==> src/rtl/bira_sg_scheduler.sv <==
`default_nettype none
// ============================================================================
//  Module   : bira_sg_scheduler
//  Brief    : Session controller for the BIRA spare-allocation search. Resets
//             and steps the signal generator, forwards each DSSS/RLSS
//             candidate to the spare verification checker and stops on the
//             first pass, on exhaustion or on abort.
//  Revision : 1.0 - initial release
// ============================================================================
module bira_sg_scheduler #(
    parameter int DSSS_W  = 8,
    parameter int RLSS_W  = 3,
    parameter int TIMEOUT = 15,
    parameter int CNT_W   = 7
) (
    input  logic              clk,
    input  logic              rst,
    input  logic              start,
    input  logic [1:0]        spare_struct,
    input  logic              test_end,
    input  logic              must_fail,
    output logic              sg_rst,
    output logic              sg_step,
    input  logic              sg_valid,
    input  logic [DSSS_W-1:0] dsss_in,
    input  logic [RLSS_W-1:0] rlss_in,
    output logic              svc_start,
    output logic [DSSS_W-1:0] cand_dsss,
    output logic [RLSS_W-1:0] cand_rlss,
    input  logic              svc_done,
    input  logic              svc_pass,
    output logic              busy,
    output logic              done,
    output logic              repairable,
    output logic [1:0]        status,
    output logic [DSSS_W-1:0] sol_dsss,
    output logic [RLSS_W-1:0] sol_rlss,
    output logic [CNT_W-1:0]  cand_cnt
);

    // Timer counts 0..TIMEOUT-1; expiry is detected on the last count.
    localparam int                 c_tmr_w    = (TIMEOUT < 2) ? 1 : $clog2(TIMEOUT);
    localparam logic [c_tmr_w-1:0] c_tmr_last = c_tmr_w'(TIMEOUT - 1);

    localparam logic [1:0] c_st_none     = 2'b00;
    localparam logic [1:0] c_st_repaired = 2'b01;
    localparam logic [1:0] c_st_exhaust  = 2'b10;
    localparam logic [1:0] c_st_abort    = 2'b11;

    localparam logic [CNT_W-1:0] c_limit_s12 = CNT_W'(70);
    localparam logic [CNT_W-1:0] c_limit_s3  = CNT_W'(105);

    typedef enum logic [2:0] {
        S_IDLE      = 3'd0,
        S_INIT      = 3'd1,
        S_WAIT_TEST = 3'd2,
        S_STEP      = 3'd3,
        S_WAIT_CAND = 3'd4,
        S_WAIT_VERD = 3'd5,
        S_DONE      = 3'd6
    } state_t;

    state_t              r_state;
    state_t              w_state_nxt;

    logic [1:0]          r_struct;
    logic [c_tmr_w-1:0]  r_timer;
    logic [CNT_W-1:0]    r_cnt;
    logic [DSSS_W-1:0]   r_cand_dsss;
    logic [RLSS_W-1:0]   r_cand_rlss;
    logic [DSSS_W-1:0]   r_sol_dsss;
    logic [RLSS_W-1:0]   r_sol_rlss;
    logic [1:0]          r_status;
    logic                r_repairable;
    logic                r_svc_start;

    logic                w_busy;
    logic                w_accept;
    logic                w_capture;
    logic                w_timer_clr;
    logic                w_timer_inc;
    logic                w_win;
    logic                w_finish;
    logic [1:0]          w_fin_status;
    logic                w_tmr_exp;
    logic [CNT_W-1:0]    w_limit;

    assign w_busy    = (r_state != S_IDLE) && (r_state != S_DONE);
    assign w_tmr_exp = (r_timer == c_tmr_last);
    assign w_limit   = (r_struct == 2'd3) ? c_limit_s3 : c_limit_s12;

    // State register.
    always_ff @(posedge clk) begin
        if (rst) begin
            r_state <= S_IDLE;
        end else begin
            r_state <= w_state_nxt;
        end
    end

    // Next-state decode and datapath strobes; must_fail overrides everything.
    always_comb begin
        w_state_nxt  = r_state;
        w_accept     = 1'b0;
        w_capture    = 1'b0;
        w_timer_clr  = 1'b0;
        w_timer_inc  = 1'b0;
        w_win        = 1'b0;
        w_finish     = 1'b0;
        w_fin_status = c_st_none;

        case (r_state)
            S_IDLE, S_DONE: begin
                if (start) begin
                    w_accept    = 1'b1;
                    w_state_nxt = S_INIT;
                end
            end
            S_INIT: begin
                if (r_struct == 2'd0) begin
                    w_finish     = 1'b1;
                    w_fin_status = c_st_abort;
                    w_state_nxt  = S_DONE;
                end else begin
                    w_state_nxt  = S_WAIT_TEST;
                end
            end
            S_WAIT_TEST: begin
                if (test_end) begin
                    w_state_nxt = S_STEP;
                end
            end
            S_STEP: begin
                w_timer_clr = 1'b1;
                w_state_nxt = S_WAIT_CAND;
            end
            S_WAIT_CAND: begin
                // A handshake in the expiry cycle wins over the timeout.
                if (sg_valid) begin
                    if (dsss_in == '0) begin
                        w_finish     = 1'b1;
                        w_fin_status = c_st_exhaust;
                        w_state_nxt  = S_DONE;
                    end else begin
                        w_capture    = 1'b1;
                        w_timer_clr  = 1'b1;
                        w_state_nxt  = S_WAIT_VERD;
                    end
                end else if (w_tmr_exp) begin
                    w_finish     = 1'b1;
                    w_fin_status = c_st_abort;
                    w_state_nxt  = S_DONE;
                end else begin
                    w_timer_inc  = 1'b1;
                end
            end
            S_WAIT_VERD: begin
                if (svc_done) begin
                    if (svc_pass) begin
                        w_win        = 1'b1;
                        w_finish     = 1'b1;
                        w_fin_status = c_st_repaired;
                        w_state_nxt  = S_DONE;
                    end else if (r_cnt == w_limit) begin
                        w_finish     = 1'b1;
                        w_fin_status = c_st_exhaust;
                        w_state_nxt  = S_DONE;
                    end else begin
                        w_state_nxt  = S_STEP;
                    end
                end else if (w_tmr_exp) begin
                    w_finish     = 1'b1;
                    w_fin_status = c_st_abort;
                    w_state_nxt  = S_DONE;
                end else begin
                    w_timer_inc  = 1'b1;
                end
            end
            default: begin
                w_state_nxt = S_IDLE;
            end
        endcase

        if (must_fail && w_busy) begin
            w_capture    = 1'b0;
            w_win        = 1'b0;
            w_timer_clr  = 1'b0;
            w_timer_inc  = 1'b0;
            w_finish     = 1'b1;
            w_fin_status = c_st_abort;
            w_state_nxt  = S_DONE;
        end
    end

    // Session datapath: structure latch, timer, counter, candidate and result.
    always_ff @(posedge clk) begin
        if (rst) begin
            r_struct     <= 2'd0;
            r_timer      <= '0;
            r_cnt        <= '0;
            r_cand_dsss  <= '0;
            r_cand_rlss  <= '0;
            r_sol_dsss   <= '0;
            r_sol_rlss   <= '0;
            r_status     <= c_st_none;
            r_repairable <= 1'b0;
            r_svc_start  <= 1'b0;
        end else begin
            r_svc_start <= w_capture;

            if (w_accept) begin
                r_struct     <= spare_struct;
                r_cnt        <= '0;
                r_sol_dsss   <= '0;
                r_sol_rlss   <= '0;
                r_status     <= c_st_none;
                r_repairable <= 1'b0;
            end

            if (w_timer_clr) begin
                r_timer <= '0;
            end else if (w_timer_inc) begin
                r_timer <= r_timer + c_tmr_w'(1);
            end

            if (w_capture) begin
                r_cand_dsss <= dsss_in;
                r_cand_rlss <= rlss_in;
                r_cnt       <= r_cnt + CNT_W'(1);
            end

            if (w_finish) begin
                r_status <= w_fin_status;
            end

            if (w_win) begin
                r_sol_dsss   <= r_cand_dsss;
                r_sol_rlss   <= r_cand_rlss;
                r_repairable <= 1'b1;
            end
        end
    end

    assign sg_rst     = (r_state == S_INIT);
    assign sg_step    = (r_state == S_STEP);
    assign svc_start  = r_svc_start;
    assign cand_dsss  = r_cand_dsss;
    assign cand_rlss  = r_cand_rlss;
    assign busy       = w_busy;
    assign done       = (r_state == S_DONE);
    assign repairable = r_repairable;
    assign status     = r_status;
    assign sol_dsss   = r_sol_dsss;
    assign sol_rlss   = r_sol_rlss;
    assign cand_cnt   = r_cnt;

endmodule
`default_nettype wire

==> config.mk <==
export PLATFORM = ihp-sg13g2
export DESIGN_NAME = bira_sg_scheduler
export DESIGN_NICKNAME = d
export VERILOG_FILES = /design/src/rtl/bira_sg_scheduler.sv
export SDC_FILE = /design/constraint.sdc
export NUM_CORES = 1
export LEC_CHECK = 0
export BUFFER_PORTS_ARGS = -buffer_cell sg13g2_buf_2
export CAP_MARGIN = 25
export CORE_UTILIZATION = 33
export DETAILED_ROUTE_END_ITERATION = 8
export PLACE_DENSITY = 0.49
export SYNTH_ARGS = -nofsm -noshare
export SYNTH_HDL_FRONTEND = slang
export SYNTH_SLANG_ARGS = --single-unit
==> constraint.sdc <==
create_clock -name clk -period 1.3 [get_ports clk]
set_input_delay 0.26 -clock clk [delete_from_list [all_inputs] [get_ports clk]]
set_output_delay 0.26 -clock clk [all_outputs]
set_load 0.02 [all_outputs]
==> impl_metrics.yaml, run 1 <==
clocking:
  postCtsSetupRepairBufs: 0
  ctsResizeCount: 1
  worstSkewPairLatency_ns: 0.23
  cts.sinks: 42
  path_clk_slew_ns: 0.05
  tritoncts: "built"
  cts_hold_buf: 0
  root_buffer: "buf_4"
  numCtsBuffers: 9
  cts.path.max_buffers: 2
  cts_max_level: 3
floorplan:
  io_pins: 58
  start_util: 0.3380
  num_rows: 29
  dieArea_um2: 21480
  die_x_um: 146.6
  coreArea_um2: 12150
  die_h_um: 146.6
  n_tap_cell: 0
place:
  placed_area_um2: 4990
  dp_hpwl_um: 7150
  place_congestion: 0.5057
  port_buffers: 57
yosys:
  synth_area_um2: 4108
  yosysTopAreaCell: "dfrbpq_1"
  synth_top_area_share: 0.5009
  yosys_warnings: 1
  synth_seq_cells: 42
  synth.distinct_cells: 32
  syn_inst: 256
  syn_avg_cell_area_um2: 16.05
  netlist_top_cells_area: "dfrbpq_1 50%, a21oi_1 6.4%, nand2_1 6.0%"
  yosysSeqAreaShare: 0.5009
route:
  wirelength_um: 8846
  route.metal4.wl_um: 43
  ant_nets: 0
  wl_metal2_um: 4585
  avgViaCountPerCell: 5.386
  routedWlPerCell_um: 23.22
  drc: 0
  metal3_length_um: 4218
  num_vias: 2052
  drtIter0Drc: 98
  dr.pass1.iters: 4
global_routing:
  grt_pass1_wl_um: 14080
  grt_max_degree: 9
  gr-usage-all-layers: 0.05833
  grt-ovfl-total: 0
  antenna_found_initial: 0
  grt_pass1_vias: 2165
sta:
  drv_slew: 0
  period_needed_ns: 1.202
  finClkSkew_ns: 0.006077
  hold_violations: 0
  drv_fanout: 0
  setup_violations: 0
  fmax_ghz: 0.8319
  hold_slack_ns: 0.1989
  period_share: 0.9247
  tightest_slew_ns: 0.2958
  rsz0062_at_grt: "false"
  slew_headroom: 0.8820
  tns_ns: 0
worst_setup_path:
  path_depth: 5
  critPathLaunchType: "flip-flop"
  critPathLaunch: "r_state[0]$_SDFFE_PP0P_"
  path_common_cell: "buf_2"
  critical_path_class: "flip-flop to primary output"
  slowest_delay_ns: 0.24
  crit_family: "buffers and inverters"
  path_buf_inv: 3
  timing.rr.start: "r_state[1]$_SDFFE_PP0P_"
  arrival_ns: 0.94
  cp-endpoint: "sg_step"
  crit_slowest_cell: "dfrbpq_2"
  reg2regPathDepth: 6
  reg2reg_to: "r_state[2]$_SDFFE_PP0P_"
  worstPathRequired_ns: 1.04
  reg2reg_slack_ns: 0.11
  cp-end-kind: "primary output"
  path_cells: "buf_2, nand2_1, nor2_2, buf_1, buf_2"
  path_max_fanout: 8
power_and_ir_drop:
  cellPowerDensity_nw_per_um2: 644.7
  leakage_uw: 0.4503
  irDropWorstVdd_mv: 4.814
  power.total_uw: 3334
outcome:
  status: "complete, no violations"
min_path:
  min_path_type: "input port to flip-flop"
layout:
  drive_above_1_share: 0.2205
  area_growth_pct: 25.88
  final_area_um2: 5171
  n_antenna_cell: 0
  nets: 398
job:
  cap_violations: 0
routing by layer:
layer	part of all wire	track usage	up-vias
Metal5	0	0	-
Metal4	0.0049	0	0
Metal3	0.48	0.09848	13
Metal2	0.52	0.1394	912
Metal1	-	-	1127
logic make-up (layout without fill, tap and decap cells):
kind of cell,count (synthesis),in the layout,share of synthesized area
mux,3,3,0.01325
compound gates,61,61,0.1443
flops,42,42,0.5009
simple gates,122,122,0.2743
other cells,1,42,0.001767
buf+inv,22,106,0.04771
xor+xnor,5,5,0.01767
sequential cells by signal, indices dropped and copies added, names as in the netlist:
| signal | cells |
|---|---|
| cand_dsss | 8 |
| sol_dsss | 8 |
| cand_cnt | 7 |
| r_timer | 4 |
| cand_rlss | 3 |
| r_state | 3 |
| sol_rlss | 3 |
| r_struct | 2 |
| status | 2 |
| repairable | 1 |
| svc_start | 1 |
area by class of cell:
cell class	count	area, um2
Fill cell	797	6984
Sequential cell	42	2063
Multi-Input combinational cell	191	1851
Timing Repair Buffer	84	751.2
Tie cell	42	304.8
Clock buffer	9	130.6
Inverter	7	38.10
Clock inverter	6	32.66
through the flow:
| step | cells | util | setup WS [ns] |
|---|---|---|---|
| after floorplan | 297 | - | 0.2645 |
| after global placement | 366 | 0.4105 | 0.04555 |
| after detailed placement | 366 | 0.4105 | -0.01814 |
| after CTS | 381 | 0.4241 | 0.005292 |
| after global routing | 381 | 0.4254 | 0.001341 |
| final | 381 | 0.4254 | 0.09795 |
report_power, final:
| group | total, uW | internal, uW | switching, uW |
|---|---|---|---|
| logic | 793 | 334 | 459 |
| registers | 1960 | 1890 | 68.9 |
| clock network | 581 | 268 | 312 |
| total | 3330 | 2490 | 840 |
placed cells by master (no fill, tap or decap), types with 4 or more instances in the layout:
| master | synthesis | layout |
|---|---|---|
| buf_2 | 6 | 61 |
| tiehi | 1 | 42 |
| dfrbpq_1 | 42 | 39 |
| nand2_1 | 34 | 34 |
| a21oi_1 | 29 | 29 |
| nor2_1 | 23 | 22 |
| buf_1 | 5 | 20 |
| o21ai_1 | 16 | 16 |
| inv_1 | 7 | 13 |
| a22oi_1 | 13 | 13 |
| buf_4 | 3 | 11 |
| nor2b_1 | 10 | 10 |
| nor3_1 | 10 | 10 |
| and2_1 | 9 | 9 |
| nand3b_1 | 8 | 8 |
| nand3_1 | 5 | 5 |
| nand2b_1 | 4 | 4 |
worst min-delay path by stage:
stage                                   startpoint                   endpoint  cells after the start
after floorplan            r_timer[3]$_SDFFE_PP0P_    r_timer[3]$_SDFFE_PP0P_                      2
after global placement    sol_dsss[4]$_SDFFE_PP0P_   sol_dsss[4]$_SDFFE_PP0P_                      2
after CTS                                      rst   sol_rlss[0]$_SDFFE_PP0P_                      2
final                                          rst   sol_dsss[7]$_SDFFE_PP0P_                      2
after detailed placement  sol_dsss[6]$_SDFFE_PP0P_   sol_dsss[6]$_SDFFE_PP0P_                      2
after global routing                    rlss_in[0]  cand_rlss[0]$_SDFFE_PP0P_                      3
synth_stat cells:
master / n
and3_1: 2
nand3_1: 5
nor3_2: 2
and4_1: 1
or2_1: 2
nand4_1: 3
nor4_2: 3
buf_4: 3
xnor2_1: 2
inv_1: 7
nor2b_1: 10
mux2_1: 3
tiehi: 1
buf_2: 6
or3_1: 3
nand2_1: 34
nand2b_2: 1
and2_1: 9
nor3_1: 10
dfrbpq_1: 42
nor2_2: 1
a221oi_1: 3
nand3b_1: 8
xor2_1: 3
buf_8: 1
nand2b_1: 4
or4_1: 1
o21ai_1: 16
a21oi_1: 29
buf_1: 5
nor2_1: 23
a22oi_1: 13
(Power assumes the default switching activity.)
==> inputs of run 2 (changes only) <==
--- a/config.mk
+++ b/config.mk
@@ -5,11 +5,12 @@
 export SDC_FILE = /design/constraint.sdc
 export NUM_CORES = 1
 export LEC_CHECK = 0
+export ABC_AREA = 1
 export BUFFER_PORTS_ARGS = -buffer_cell sg13g2_buf_2
 export CAP_MARGIN = 25
-export CORE_UTILIZATION = 33
+export CORE_UTILIZATION = 38
 export DETAILED_ROUTE_END_ITERATION = 8
-export PLACE_DENSITY = 0.49
+export PLACE_DENSITY = 0.56
 export SYNTH_ARGS = -nofsm -noshare
 export SYNTH_HDL_FRONTEND = slang
 export SYNTH_SLANG_ARGS = --single-unit
==> impl_metrics.yaml, run 2 <==
outcome:
  status: "complete, no violations"
min_path:
  min_path_type: "input port to flip-flop"
layout:
  drive_above_1_share: 0.2195
  n_antenna_cell: 0
  area_growth_pct: 29.22
  layout_common_cells: "61 x buf_2, 48 x nand2_1, 42 x tiehi"
  final_cells: 401
  layout_commonest_cell: "buf_2"
  nets: 418
worst_setup_path:
  cp-end-kind: "flip-flop"
  slowest_delay_ns: 0.22
  reg2reg_slack_ns: 0.06
  crit_family: "simple AND/OR/NAND/NOR gates"
  arrival_ns: 1.35
  worstPathRequired_ns: 1.41
  path_buf_inv: 1
  critical_path_class: "flip-flop to flip-flop"
  crit_slowest_cell: "dfrbpq_2"
  path_cells: "inv_2, nand3_1, nor2_2, a21oi_1, nor2b_2, nand4_1, xor2_1, nor2b_1"
  critPathLaunchType: "flip-flop"
  path_max_fanout: 6
sta:
  hold_violations: 0
  setup_violations: 0
  drv_slew: 0
  drv_fanout: 0
  tightest_slew_ns: 0.2950
  tns_ns: 0
  rsz0062_at_grt: "true"
  finClkSkew_ns: 0.005636
  fmax_ghz: 0.8074
  hold_slack_ns: 0.1923
  period_share: 0.9527
  period_needed_ns: 1.239
  slew_headroom: 0.8823
route:
  wl_metal2_um: 4806
  ant_nets: 0
  drtIter0Drc: 54
  dr.pass1.iters: 4
  route.metal4.wl_um: 134
  wirelength_um: 8473
  drc: 0
  metal3_length_um: 3532
  num_vias: 2025
  routedWlPerCell_um: 21.13
  avgViaCountPerCell: 5.050
clocking:
  cts.sinks: 42
  cts.path.max_buffers: 2
  path_clk_slew_ns: 0.05
  cts_max_level: 3
  cts_hold_buf: 0
  tritoncts: "built"
  root_buffer: "buf_4"
  worstSkewPairLatency_ns: 0.23
  numCtsBuffers: 9
yosys:
  yosys-top-cells-count: "49 x nand2_1, 42 x dfrbpq_1, 32 x inv_1, 29 x nor2_1"
  synth_area_um2: 3937
  syn_inst: 270
  syn_avg_cell_area_um2: 14.58
  synth-compound-area-share: 0.1262
  synth_seq_cells: 42
  yosysTopAreaCell: "dfrbpq_1"
  dominantRegCellSynth: "dfrbpq_1"
  synth.distinct_cells: 28
  synth_xor_xnor_area_share: 0.01106
  synth-simple-area-share: 0.2659
  yosys_warnings: 1
  yosysMostFrequentCell: "nand2_1"
  synth_top_area_share: 0.5226
  netlist_top_cells_area: "dfrbpq_1 52%, nand2_1 9.0%, nor2_1 5.3%"
  synth_comb_area_leader: "simple AND/OR/NAND/NOR gates"
  muxShareOfSynthArea: 0
  yosysSeqAreaShare: 0.5226
global_routing:
  grt_max_degree: 9
  antenna_found_initial: 0
  grt_pass1_wl_um: 12830
  gr-usage-all-layers: 0.06325
  grt_pass1_vias: 2098
  grt-ovfl-total: 0
power_and_ir_drop:
  power.total_uw: 3368
  irDropWorstVdd_mv: 10.63
  leakage_uw: 0.3169
  cellPowerDensity_nw_per_um2: 662.0
floorplan:
  dieArea_um2: 18710
  coreArea_um2: 9954
  io_pins: 58
  num_rows: 26
  n_tap_cell: 0
  start_util: 0.3956
  die_h_um: 136.8
  die_x_um: 136.8
place:
  port_buffers: 57
  place_congestion: 0.4678
  dp_cells: 382
  dp_hpwl_um: 6762
job:
  cap_violations: 0
## run 2: changes by cell type after synthesis, moves of 4 or more
cell      before  now
a21oi_1       29   17
and2_1         9    0
inv_1          7   32
nand2_1       34   49
nand3_1        5   20
nand3b_1       8    1
nor2_1        23   29
o21ai_1       16   20
## run 2: final cells by class
class	instances	area, um2
clock buffer	9	130.6
fill	625	4866
tie	42	304.8
clock inverter	6	32.66
multi-input combinational	183	1606
timing repair buffer	83	743.9
sequential	42	2063
inverter	36	206.8
## run 2: worst paths after layout
check	start	endpoint	depth (start not counted)
setup / recovery	r_state[1]$_SDFFE_PP0P_	r_timer[2]$_SDFFE_PP0P_	8
hold / removal	rlss_in[2]	cand_rlss[2]$_SDFFE_PP0P_	3
setup reg to reg	r_state[1]$_SDFFE_PP0P_	r_timer[2]$_SDFFE_PP0P_	8
hold reg to reg	sol_rlss[1]$_SDFFE_PP0P_	sol_rlss[1]$_SDFFE_PP0P_	2
## run 2: power by group
| group | internal [uW] | total, uW | switching, uW |
|---|---|---|---|
| registers | 1930 | 2010 | 74.7 |
| clock network | 268 | 573 | 305 |
| logic | 319 | 789 | 470 |
| total | 2520 | 3370 | 849 |
## run 2: per-stage QoR
stage,setup WS [ns],utilization,instance area [um2]
floorplan,0.2067,-,4235
global placement,0.03274,0.4885,4863
detailed placement,0.04441,0.4885,4863
CTS,0.01344,0.5049,5026
global route,-0.05282,0.5111,5088
finish,0.06147,0.5111,5088
## run 2: worst min-delay path: stages
cell,delay (ns)
buf_2,0.06
nand2_1,0.04
o21ai_1,0.04
## run 2: repair_timing
item                       in CTS  in global routing
setup endpoints to repair       0                 38
setup buffers                   0                  4
resized for setup               0                  9
## run 2: layer usage
metal,up-vias,part of all wire,track usage
Metal1,1136,-,-
Metal4,0,0.016,0.002281
Metal5,-,0,0
Metal3,19,0.42,0.09758
Metal2,870,0.57,0.1607
## run 2: logic make-up (layout without fill, tap and decap cells)
kind of cell | Yosys count | after routing
DFF | 42 | 42
other | 1 | 42
AOI/OAI and AO/OA | 51 | 51
buffers and inverters | 44 | 134
xor gates and xnor gates | 3 | 3
and+or+nand+nor | 129 | 129
==> inputs of run 3 (changes only) <==
==> constraint.sdc (replaced) <==
create_clock -name clk -period 1.3 [get_ports clk]
set_input_delay 0.26 -clock clk [delete_from_list [all_inputs] [get_ports clk]]
set_output_delay 0.26 -clock clk [all_outputs]
set_load 0.05 [all_outputs]
==> impl_metrics.yaml, run 3 (same netlist as run 2, synthesis figures left out) <==
outcome:
  status: "complete, no violations"
global_routing:
  grt_pass1_vias: 2167
  busiest_layer: "Metal2"
  metal4_usage: 0
  grt-ovfl-total: 0
  gr-usage-metal2: 0.1630
  metal3_usage: 0.1023
  gr-usage-all-layers: 0.06458
  grt_pass1_wl_um: 13420
  antenna_found_initial: 0
  grt_max_degree: 9
power_and_ir_drop:
  p_sw_frac: 0.2827
  p_clk_frac: 0.165
  irDropWorstVdd_mv: 6.312
  cellPowerDensity_nw_per_um2: 679.3
  leakage_uw: 0.3080
  power_frac_seq: 0.558
  p_switching_uw: 1009
  comb_power_share: 0.277
  internal-power_uw: 2559
worst_setup_path:
  timing.rr.start: "r_state[0]$_SDFFE_PP0P_"
  critical_path_class: "flip-flop to primary output"
  crit_slowest_cell: "dfrbpq_2"
  cp-end-kind: "primary output"
  crit_family: "buffers and inverters"
  critPathLaunchType: "flip-flop"
  critPathLaunch: "r_state[0]$_SDFFE_PP0P_"
  worstPathRequired_ns: 1.04
  path_common_cell: "buf_1"
  arrival_ns: 0.96
  slowest_delay_ns: 0.21
  reg2regPathDepth: 11
  path_max_fanout: 4
  path_buf_inv: 5
  reg2reg_slack_ns: 0.10
  path_cells: "inv_4, nand3_1, buf_1, nand2_1, buf_1, inv_1, buf_4"
  reg2reg_to: "status[1]$_SDFFE_PP0P_"
clocking:
  root_buffer: "buf_4"
  cts_max_level: 3
  path_clk_slew_ns: 0.05
  cts.path.max_buffers: 2
  tritoncts: "built"
  worstSkewPairLatency_ns: 0.23
  numCtsBuffers: 9
  cts.sinks: 42
floorplan:
  io_pins: 58
  num_rows: 26
  die_x_um: 136.8
  start_util: 0.3956
  dieArea_um2: 18710
  n_tap_cell: 0
  coreArea_um2: 9954
  die_h_um: 136.8
sta:
  slew_headroom: 0.8992
  drv_slew: 0
  period_share: 0.9359
  period_needed_ns: 1.217
  hold_slack_ns: 0.2029
  rsz0062_at_grt: "true"
  fmax_ghz: 0.8220
  hold_violations: 0
  setup_violations: 0
  tightest_slew_ns: 0.2527
  drv_fanout: 0
  finClkSkew_ns: 0.007795
route:
  drc: 0
  avgViaCountPerCell: 5.093
  dr.pass1.iters: 4
  ant_nets: 0
  wirelength_um: 8573
  drtIter0Drc: 105
  routedWlPerCell_um: 20.51
  num_vias: 2129
min_path:
  hold_depth: 3
  min-delay-start: "rlss_in[0]"
  holdPathEnd: "cand_rlss[0]$_SDFFE_PP0P_"
  min_path_type: "input port to flip-flop"
layout:
  nets: 435
  layout_commonest_cell: "buf_2"
  area_growth_pct: 33.41
  layout_common_cells: "63 x buf_2, 48 x nand2_1, 42 x tiehi"
  n_antenna_cell: 0
  final_area_um2: 5253
  drive_above_1_share: 0.2249
  final_cells: 418
job:
  cap_violations: 0
place:
  port_buffers: 57
  dp_cells: 394
  dp_hpwl_um: 6889
  placed_area_um2: 4952
  place_congestion: 0.4754
run 3: what timing repair did:
item | in CTS | in global routing
endpoints found under the setup margin | 0 | 36
hold buffers | 0 | 0
resized for setup | 0 | 18
setup buffers | 0 | 9
run 3: how the worst max path moves through the flow:
stage | end | slack [ns] | cells past startpoint
floorplan | cand_cnt[6]$_SDFFE_PP0P_ | 0.16 | 8
detailed placement | cand_cnt[5]$_SDFFE_PP0P_ | 0.01 | 8
global route | cand_dsss[5]$_SDFFE_PP0P_ | -0.02 | 9
global placement | cand_rlss[0]$_SDFFE_PP0P_ | 0.04 | 8
CTS | cand_cnt[5]$_SDFFE_PP0P_ | 0.02 | 7
finish | busy | 0.08 | 7
run 3: metal layers:
| layer | part of all wire | vias to the layer above | wire length [um] |
|---|---|---|---|
| Metal1 | - | 1165 | - |
| Metal2 | 0.55 | 930 | 4685 |
| Metal3 | 0.43 | 34 | 3682 |
| Metal4 | 0.024 | 0 | 205 |
| Metal5 | 0 | - | 0 |
run 3: area by class of cell:
| type | count | area (um2) |
|---|---|---|
| clock buffer | 9 | 130.6 |
| tie | 42 | 304.8 |
| fill | 619 | 4701 |
| clock inverter | 6 | 32.66 |
| multi-input combinational | 183 | 1628 |
| sequential | 42 | 2063 |
| timing repair buffer | 100 | 878.2 |
| inverter | 36 | 215.9 |
run 3: power by group through the flow:
| stage | combinational (uW) | clock [uW] | sequential, uW |
|---|---|---|---|
| 3_5_place_dp | 933 | 0 | 2010 |
| 3_3_place_gp | 932 | 0 | 2010 |
| 4_1_cts | 936 | 613 | 1980 |
| 6_report | 990 | 589 | 1990 |
| 2_1_floorplan | 482 | 0 | 2120 |
| 5_1_grt | 1090 | 668 | 2000 |
run 3: metrics by stage:
stage	utilization	TNS (ns)	setup WS [ns]	total power [uW]
after floorplan	-	0	0.1604	2604
after global placement	0.4974	0	0.03913	2939
after detailed placement	0.4974	0	0.01329	2940
after CTS	0.5139	0	0.01531	3531
after global routing	0.5277	-0.06322	-0.02111	3758
final	0.5277	0	0.08339	3568
run 3: worst min-delay path, cell delays in order:
cell and delay, ns:
buf_2 0.06, nand2_1 0.03, o21ai_1 0.04
